### src/rtl/rx_arb_pkg.sv
// Shared types and helpers for the receiver I/Q sample arbiter and its round-robin core.
package rx_arb_pkg;

   localparam int unsigned DW_DEFAULT = 24;

   typedef enum logic [1:0] {
      IDLE   = 2'd0,
      SEND_I = 2'd1,
      SEND_Q = 2'd2
   } state_t;

   // Ceiling log2, used to size channel indices and to check the tag width
   function automatic int unsigned clog2(input int unsigned n);
      int unsigned r;
      r = 0;
      while ((32'd1 << r) < n) r = r + 1;
      return r;
   endfunction

endpackage

### src/rtl/rr_arbiter.sv
// Combinational round-robin picker: first pending requester above last_grant, wrapping modulo NRX.
module rr_arbiter
   import rx_arb_pkg::*;
#(
   parameter int unsigned NRX = 2,
   parameter int unsigned IW  = (NRX > 1) ? clog2(NRX) : 1
)(
   input  logic [NRX-1:0] pending,
   input  logic [IW-1:0]  last_grant,
   output logic           grant_valid,
   output logic [IW-1:0]  grant_idx
);

   int unsigned c;

   // last_grant is always < NRX, so a single subtraction performs the wrap
   always_comb begin
      grant_valid = 1'b0;
      grant_idx   = '0;
      c           = 0;
      for (int unsigned i = 1; i <= NRX; i++) begin
         c = 32'(last_grant) + i;
         if (c >= NRX) c = c - NRX;
         if (!grant_valid && pending[IW'(c)]) begin
            grant_valid = 1'b1;
            grant_idx   = IW'(c);
         end
      end
   end

endmodule

### src/rtl/rx_iq_arbiter.sv
// Captures per-receiver I/Q samples and serialises them round-robin as tagged I then Q words.
module rx_iq_arbiter
   import rx_arb_pkg::*;
#(
   parameter int unsigned NRX = 2,
   parameter int unsigned DW  = DW_DEFAULT,
   parameter int unsigned CHW = 3
)(
   input  logic              clock,
   input  logic              reset_n,
   input  logic [NRX-1:0]    rx_enable,
   input  logic [NRX-1:0]    rx_strobe,
   input  logic [NRX*DW-1:0] rx_data_I,
   input  logic [NRX*DW-1:0] rx_data_Q,
   output logic              out_valid,
   input  logic              out_ready,
   output logic [DW-1:0]     out_data,
   output logic [CHW-1:0]    out_chan,
   output logic              out_last,
   output logic [NRX-1:0]    overrun,
   input  logic              clear_overrun
);

   localparam int unsigned IW = (NRX > 1) ? clog2(NRX) : 1;

   if (CHW < clog2(NRX)) begin : g_chw_check
      $error("rx_iq_arbiter: CHW too narrow to tag NRX channels");
   end

   state_t         state, state_nxt;
   logic [NRX-1:0] pending, drain, cap, ovr_set;
   logic [DW-1:0]  hold_i [NRX];
   logic [DW-1:0]  hold_q [NRX];
   logic [DW-1:0]  stage_q, stage_q_nxt;
   logic [IW-1:0]  last_grant, last_grant_nxt, grant_idx;
   logic           grant_valid, grant_fire;
   logic           out_valid_nxt, out_last_nxt;
   logic [DW-1:0]  out_data_nxt;
   logic [CHW-1:0] out_chan_nxt;

   rr_arbiter #(.NRX(NRX), .IW(IW)) u_rr (
      .pending     (pending),
      .last_grant  (last_grant),
      .grant_valid (grant_valid),
      .grant_idx   (grant_idx)
   );

   // A grant draining channel k frees its slot, so a same-cycle capture is not an overrun
   always_comb begin
      drain   = '0;
      cap     = '0;
      ovr_set = '0;
      for (int k = 0; k < int'(NRX); k++) begin
         drain[k]   = grant_fire && (grant_idx == IW'(k));
         cap[k]     = rx_strobe[k] && rx_enable[k] && (!pending[k] || drain[k]);
         ovr_set[k] = rx_strobe[k] && rx_enable[k] && pending[k] && !drain[k];
      end
   end

   always_ff @(posedge clock or negedge reset_n) begin
      if (!reset_n) begin
         pending <= '0;
         overrun <= '0;
         for (int k = 0; k < int'(NRX); k++) begin
            hold_i[k] <= '0;
            hold_q[k] <= '0;
         end
      end else begin
         pending <= (pending & ~drain) | cap;
         overrun <= (overrun & ~{NRX{clear_overrun}}) | ovr_set;
         for (int k = 0; k < int'(NRX); k++) begin
            if (cap[k]) begin
               hold_i[k] <= rx_data_I[k*DW +: DW];
               hold_q[k] <= rx_data_Q[k*DW +: DW];
            end
         end
      end
   end

   // Next-state and next-output; outputs only change on a grant or a handshake
   always_comb begin
      state_nxt      = state;
      out_valid_nxt  = out_valid;
      out_data_nxt   = out_data;
      out_chan_nxt   = out_chan;
      out_last_nxt   = out_last;
      stage_q_nxt    = stage_q;
      last_grant_nxt = last_grant;
      grant_fire     = 1'b0;
      case (state)
         IDLE: begin
            if (grant_valid) begin
               grant_fire     = 1'b1;
               last_grant_nxt = grant_idx;
               stage_q_nxt    = hold_q[grant_idx];
               out_data_nxt   = hold_i[grant_idx];
               out_chan_nxt   = CHW'(grant_idx);
               out_valid_nxt  = 1'b1;
               out_last_nxt   = 1'b0;
               state_nxt      = SEND_I;
            end
         end
         SEND_I: begin
            if (out_ready) begin
               out_data_nxt = stage_q;
               out_last_nxt = 1'b1;
               state_nxt    = SEND_Q;
            end
         end
         SEND_Q: begin
            if (out_ready) begin
               out_valid_nxt = 1'b0;
               out_last_nxt  = 1'b0;
               state_nxt     = IDLE;
            end
         end
         default: state_nxt = IDLE;
      endcase
   end

   always_ff @(posedge clock or negedge reset_n) begin
      if (!reset_n) begin
         state      <= IDLE;
         out_valid  <= 1'b0;
         out_data   <= '0;
         out_chan   <= '0;
         out_last   <= 1'b0;
         stage_q    <= '0;
         last_grant <= IW'(NRX - 1);
      end else begin
         state      <= state_nxt;
         out_valid  <= out_valid_nxt;
         out_data   <= out_data_nxt;
         out_chan   <= out_chan_nxt;
         out_last   <= out_last_nxt;
         stage_q    <= stage_q_nxt;
         last_grant <= last_grant_nxt;
      end
   end

endmodule
### config.mk
export PLATFORM = ihp-sg13g2
export DESIGN_NAME = rx_iq_arbiter
export DESIGN_NICKNAME = d
export VERILOG_FILES = /design/src/rtl/rx_arb_pkg.sv /design/src/rtl/rr_arbiter.sv /design/src/rtl/rx_iq_arbiter.sv
export SDC_FILE = /design/constraint.sdc
export NUM_CORES = 1
export LEC_CHECK = 0
export ABC_AREA = 1
export BUFFER_PORTS_ARGS = -buffer_cell sg13g2_buf_4
export CAP_MARGIN = 5
export CELL_PAD_IN_SITES_DETAIL_PLACEMENT = 0
export CELL_PAD_IN_SITES_GLOBAL_PLACEMENT = 1
export CORE_MARGIN = 20
export CORE_UTILIZATION = 44
export CTS_CLUSTER_DIAMETER = 100
export CTS_CLUSTER_SIZE = 8
export DETAILED_ROUTE_END_ITERATION = 10
export PLACE_DENSITY = 0.86
export SLEW_MARGIN = 10
export SYNTH_ARGS = -nofsm -noshare
export SYNTH_HDL_FRONTEND = slang
export SYNTH_HIERARCHICAL = 1
export SYNTH_SLANG_ARGS = --single-unit
### constraint.sdc
create_clock -name clock -period 1.3 [get_ports clock]
set_input_delay 0.065 -clock clock [delete_from_list [all_inputs] [get_ports clock]]
set_output_delay 0.065 -clock clock [all_outputs]
set_load 0.03 [all_outputs]
== Word-level counts from Yosys, hierarchy flattened ==
Cells that the tools add are included.

* Flip-flop bits (word level): 154
* Input port bits: 104
* Output and inout port bits: 31
* Word-level logic and storage cells: 93

* Add/sub/neg operators: 4
* $lt $le $gt $ge: 5
* Equality and inequality tests: 5
* Mux-type cells: 31
* Bitwise logic cells: 8
* Reduce and logical (&&, ||, !) cells: 27

{| class="wikitable"
|+ Operator list
! cell !! number
|-
| 24-bit 2-to-1 mux || 8
|-
| 24-bit one-hot mux with 2 select lines || 1
|-
| 1-bit 2-to-1 mux || 16
|-
| 1-bit logical AND || 11
|-
| 3-bit AND reduction || 3
|-
| 2-bit 2-to-1 mux || 3
|-
| 2-bit != test, second input constant || 3
|-
| 2-bit one-hot mux with 3 select lines || 1
|-
| 1-bit zero test || 5
|-
| 2-bit bitwise AND || 2
|-
| 2-bit >= comparator, second input constant || 2
|-
| 1-bit by 2-bit less-than comparator with 1-bit output, second input constant || 2
|-
| 2-bit NOT || 2
|-
| 2-bit OR || 2
|-
| 4-bit AND reduction || 1
|-
| 2-bit nonzero test || 2
|-
| 1-bit by 2-bit adder with 3-bit output, second input constant || 1
|-
| 3-bit by 2-bit >= comparator with 1-bit output, second input constant || 1
|-
| 1-bit one-hot mux with 3 select lines || 1
|-
| 3-bit nonzero test || 1
|-
| 1-bit by 1-bit adder with 2-bit output, second input constant || 1
|-
| 2-bit by 1-bit == test with 1-bit output, second input constant || 1
|-
| 2-bit == test, second input constant || 1
|-
| 2-bit zero test || 1
|-
| 6 further kinds || 8
|}

== Depth between registers and ports, before layout ==
* Word-level depth: 15
* Mapped depth: 12
* Mapped depth without buffers: 8

== Cells and area by module ==
Netlist, hierarchy kept.

{| class="wikitable"
|+ By module, submodules not included
! module !! times used !! cells an instance !! area an instance (um2) !! seq. area each (um2)
|-
| rx_iq_arbiter || 1 || 802 || 12793.3 || 7544.3
|-
| rr_arbiter || 1 || 3 || 34.5 || 0.0
|}

== Worst setup path after synthesis ==
OpenSTA, ideal clock, no wires.

* Path kind: flip-flop to flip-flop
* From: register last_grant
* To: register hold_i[43] in the netlist's numbering
* Setup time: 0.119 ns
* Arrival time: 0.904 ns
* Required time: 1.181 ns
* Path slack: 0.277 ns
* Cell stages (with the launch flop): 13
* Path buffers: 4
* Period minus slack after synthesis: 1.023 ns
* Cell sequence: dfrbpq_1 > inv_1 > a21oi_2 > buf_8 > inv_8 > nand3_1 > nand2_1 > buf_2 > nand2_2 > buf_4 > buf_8 > nand2_1 > nand2_1

* Elaborated cells between the ends (all ways): 24
* Those cells by class: 4 x add/sub; 2 x order compare; 12 x mux; 1 x bitwise; 5 x reduce/logical

{| class="wikitable"
|+ RTL lines
! what !! RTL line !! source
|-
| start, declared || rx_iq_arbiter.sv:35 || <nowiki>logic [IW-1:0] last_grant, last_grant_nxt, grant_idx;</nowiki>
|-
| start signal, assigned || rx_iq_arbiter.sv:129 || <nowiki>last_grant <= IW'(NRX - 1);</nowiki>
|-
| start signal, assigned || rx_iq_arbiter.sv:137 || <nowiki>last_grant <= last_grant_nxt;</nowiki>
|-
| branches (longest 8 deep; another with 1-bit by 2-bit adder with 3-bit output) || - ||
|-
| 1-bit 2-to-1 mux * || rr_arbiter.sv:24 || <nowiki>if (!grant_valid && pending[IW'(c)]) begin</nowiki>
|-
| via grant_idx || rx_iq_arbiter.sv:35 ||
|-
| 1-bit NOT * || rx_iq_arbiter.sv:54 || <nowiki>drain[k] = grant_fire && (grant_idx == IW'(k));</nowiki>
|-
| 1-bit logical AND * || rx_iq_arbiter.sv:54 ||
|-
| 1-bit logical OR * || rx_iq_arbiter.sv:55 || <nowiki>cap[k] = rx_strobe[k] && rx_enable[k] && (!pending[k] || drain[k]);</nowiki>
|-
| 1-bit logical AND * || rx_iq_arbiter.sv:55 ||
|-
| end signal, assigned by index || rx_iq_arbiter.sv:73 || <nowiki>hold_i[k] <= rx_data_I[k*DW +: DW];</nowiki>
|-
| end, declared || rx_iq_arbiter.sv:32 || <nowiki>logic [DW-1:0] hold_i [NRX];</nowiki>
|}

Mark *: on every way through the listed nets, which the timed path passes. The select of a mux whose other input is x is not followed.
A chain may end at the register's enable or synchronous reset.

== Final worst setup path ==
* From: register last_grant
* To: register hold_q[27] in the netlist's numbering

* Elaborated cells between the ends (all ways): 24
* Those cells by class: 4 x add/sub; 2 x order compare; 12 x mux; 1 x bitwise; 5 x reduce/logical

{| class="wikitable"
|+ RTL lines
! what !! RTL line !! source
|-
| branches (longest 8 deep; another with 1-bit by 2-bit adder with 3-bit output) || - ||
|-
| 1-bit 2-to-1 mux * || rr_arbiter.sv:24 ||
|-
| via grant_idx || rx_iq_arbiter.sv:35 ||
|-
| 1-bit NOT * || rx_iq_arbiter.sv:54 ||
|-
| 1-bit logical AND * || rx_iq_arbiter.sv:54 ||
|-
| 1-bit logical OR * || rx_iq_arbiter.sv:55 ||
|-
| 1-bit logical AND * || rx_iq_arbiter.sv:55 ||
|-
| end signal, assigned by index || rx_iq_arbiter.sv:74 || <nowiki>hold_q[k] <= rx_data_Q[k*DW +: DW];</nowiki>
|-
| end, declared || rx_iq_arbiter.sv:33 || <nowiki>logic [DW-1:0] hold_q [NRX];</nowiki>
|}

Marked as above.

==> results.ini <==
[outcome]
status=finished with violations
violations=max-fanout violations

[sta]
fin_hold_ws_ns=0.0184
finClkSkew_ns=0.00989
timing.slew.headroom_pct=89.8
rsz0062_at_grt=true
max_freq_mhz=839
period_share_pct=91.6
fin_crit_ns=1.19
slew_viol_final=0
drv_fanout=1
final-hold-violation-count=0
finalSetupViolCount=0
tightest_slew_ns=0.255

[floorplan]
initial_core_util_pct=45.3
die_h_microns=211
core-area_sq_um=28300
well_tap_count=0
ios=135
rows=44
die_w_microns=211
die_area_sq_um=44400

[setup_path]
worst-r2r-cell-count=10
cp_slowest_cell=dfrbpq_1
cp-start-kind=flip-flop
cp_top_family=simple AND/OR/NAND/NOR gates
path_max_fanout=8
criticalPathCategory=reg2reg
rr_startpoint=last_grant
slowest_delay_ns=0.16
critPathArrivalTime_ns=1.43
crit_chain=inv_1 -> a21oi_2 -> inv_8 -> nand3_1 -> nand2_2 -> nand2_2 -> buf_8 -> buf_8 -> nand2_1 -> nand2_1
worst-r2r-setup-slack_ns=0.11
r2r-end=hold_q[27]
critPathCaptureType=flip-flop
cp.required_ns=1.54
critical_path_buf_inv_count=4

[cells_and_area]
layout_commonest_cell=nand2_1
fillers=1379
final_cell_mix=371 x nand2_1, 171 x nand3_1, 153 x dfrbpq_1, 137 x buf_4, 100 x dlygate4sd3_1
antennaDiodeCount=0
layout-area-overhead-vs-synth_pct=43.4
drive_gt1_share_pct=19.9
nets=1254

[routing]
drtPass1Iterations=4
metal2Wirelength_microns=15300
via_count=6364
via_per_inst=5.51
post_drt_wl_per_cell_microns=26.0
route.metal4.wl_microns=505
final_antenna_net_count=0
wirelength_microns=30000
metal3_length_microns=14200
drt-initial-drc-count=259
drc=0

[clocking]
cts_tree=built
htree_num_levels=5
path_clk_slew_ns=0.03
clock_tree.buffer_depth=3
cts_buffers=49
clock_latency_ns=0.38
cts_sinks=154
root_buffer=buf_8

[min_path]
hold_class=in2reg
min_from=rx_strobe[1]
hold-path-cell-count=4
hold_path_end=overrun[1]

[pwr]
p_per_area_nw_per_um2=1160
total_power_uw=21400
max-vdd-ir-drop_uv=36600
leakage_uw=0.786

[grt]
grt.total_usage_pct=9.15
grt_remaining_overflow=0
grt_pass1_wl_microns=46700
grt_max_degree=17
antenna_found_initial=0
grt_pass1_vias=6904

[synth]
synth_area_sq_um=12800
synth-seq-cells=154
synth_seq_area_share_pct=58.8
ys_types=21
avgSynthCellArea_sq_um=15.9
ys_warn_count=4
netlist_instances=805

[place]
gp_congestion=0.533
hpwl_microns=22200
port_buffers=132

[run]
drv_cap=0

## registers in the layout, summed over array words and instances (netlist names)
name	flops
hold_i	48
hold_q	48
out_data	24
stage_q	24
overrun	2
pending	2
state	2
last_grant	1
out_chan	1
out_last	1
out_valid	1
## cell type report
type                    instances  area, sq um  share of cell area (%)
repair buffers                350         4580                    24.9
inverters                      10         78.0                   0.424
multi-input cells             583         4630                    25.2
tie cells                       2         14.5                  0.0789
clock inverters                 6         32.7                   0.178
flip-flops and latches        154         7550                    41.0
clock buffers                  49         1500                    8.18
## per-layer routing
layer | track usage, % | share of wire [%]
Metal2 | 22.0 | 51
Metal3 | 15.1 | 47
Metal4 | 0.229 | 1.7
Metal5 | 0 | 0
## worst max path at each step
stage / endpoint / cells after the start / slack (ns) / startpoint
finish: hold_q[27] / 10 / 0.11 / last_grant
global route: hold_q[27] / 10 / -0.007 / last_grant
CTS: hold_q[5] / 8 / 0.005 / pending[1]
detailed placement: out_data[3] / 7 / 0.04 / pending[0]
global placement: out_data[3] / 7 / 0.04 / pending[0]
floorplan: hold_i[43] / 12 / 0.28 / last_grant
## timing repair
item                                    in CTS  in global routing
endpoints found under the setup margin       0                102
gates resized for setup                      0                 16
endpoints found under the hold margin      103                  0
hold buffers                               100                  0
setup buffers                                0                  7
## worst register-to-register path, stage by stage (launching register included)
cell and delay, ns:
dfrbpq_1 0.16, inv_1 0.05, a21oi_2 0.13, inv_8 0.05, nand3_1 0.13, nand2_2 0.08, nand2_2 0.12, buf_8 0.13
buf_8 0.09, nand2_1 0.05, nand2_1 0.07
## synthesized netlist by cell type (all sizes together)
cell type  instances  area, sq um
nand3            171         1550
tielo              1         7.26
nor2               3         25.4
dfrbpq           154         7540
a22oi              1         10.8
nand2b            25          227
inv               10         78.0
a21oi              2         23.6
buf               57          572
nand2            376         2740
a21o               1         12.7
o21ai              4         36.3
## per-stage QoR
step            TNS, ns  instance area (sq um)  instances  utilization [%]  setup WS, ns
2_1_floorplan         0                  12800        806                -         0.277
3_3_place_gp          0                  15100        990             53.3        0.0414
3_5_place_dp          0                  15100        992             53.4        0.0383
4_1_cts               0                  18300       1147             64.5       0.00534
5_1_grt        -0.00898                  18400       1154             64.9      -0.00655
6_report              0                  18400       1154             64.9         0.109
## power by group
| group | total (uW) | switching, uW | internal [uW] |
|---|---|---|---|
| clock network | 5290 | 1630 | 3660 |
| registers | 10200 | 762 | 9440 |
| logic | 5870 | 3390 | 2480 |
## logic make-up (layout without fill, tap and decap cells)
logic type / Yosys count / in the layout / synth area share [%]
AND/OR/NAND/NOR: 575 / 575 / 35.4
buffers and inverters: 67 / 415 / 5.06
flip-flops: 154 / 154 / 58.8
AO/OA/AOI/OAI: 8 / 8 / 0.650
other: 1 / 2 / 0.0566
No activity file was read; power rests on OpenSTA's default activity.
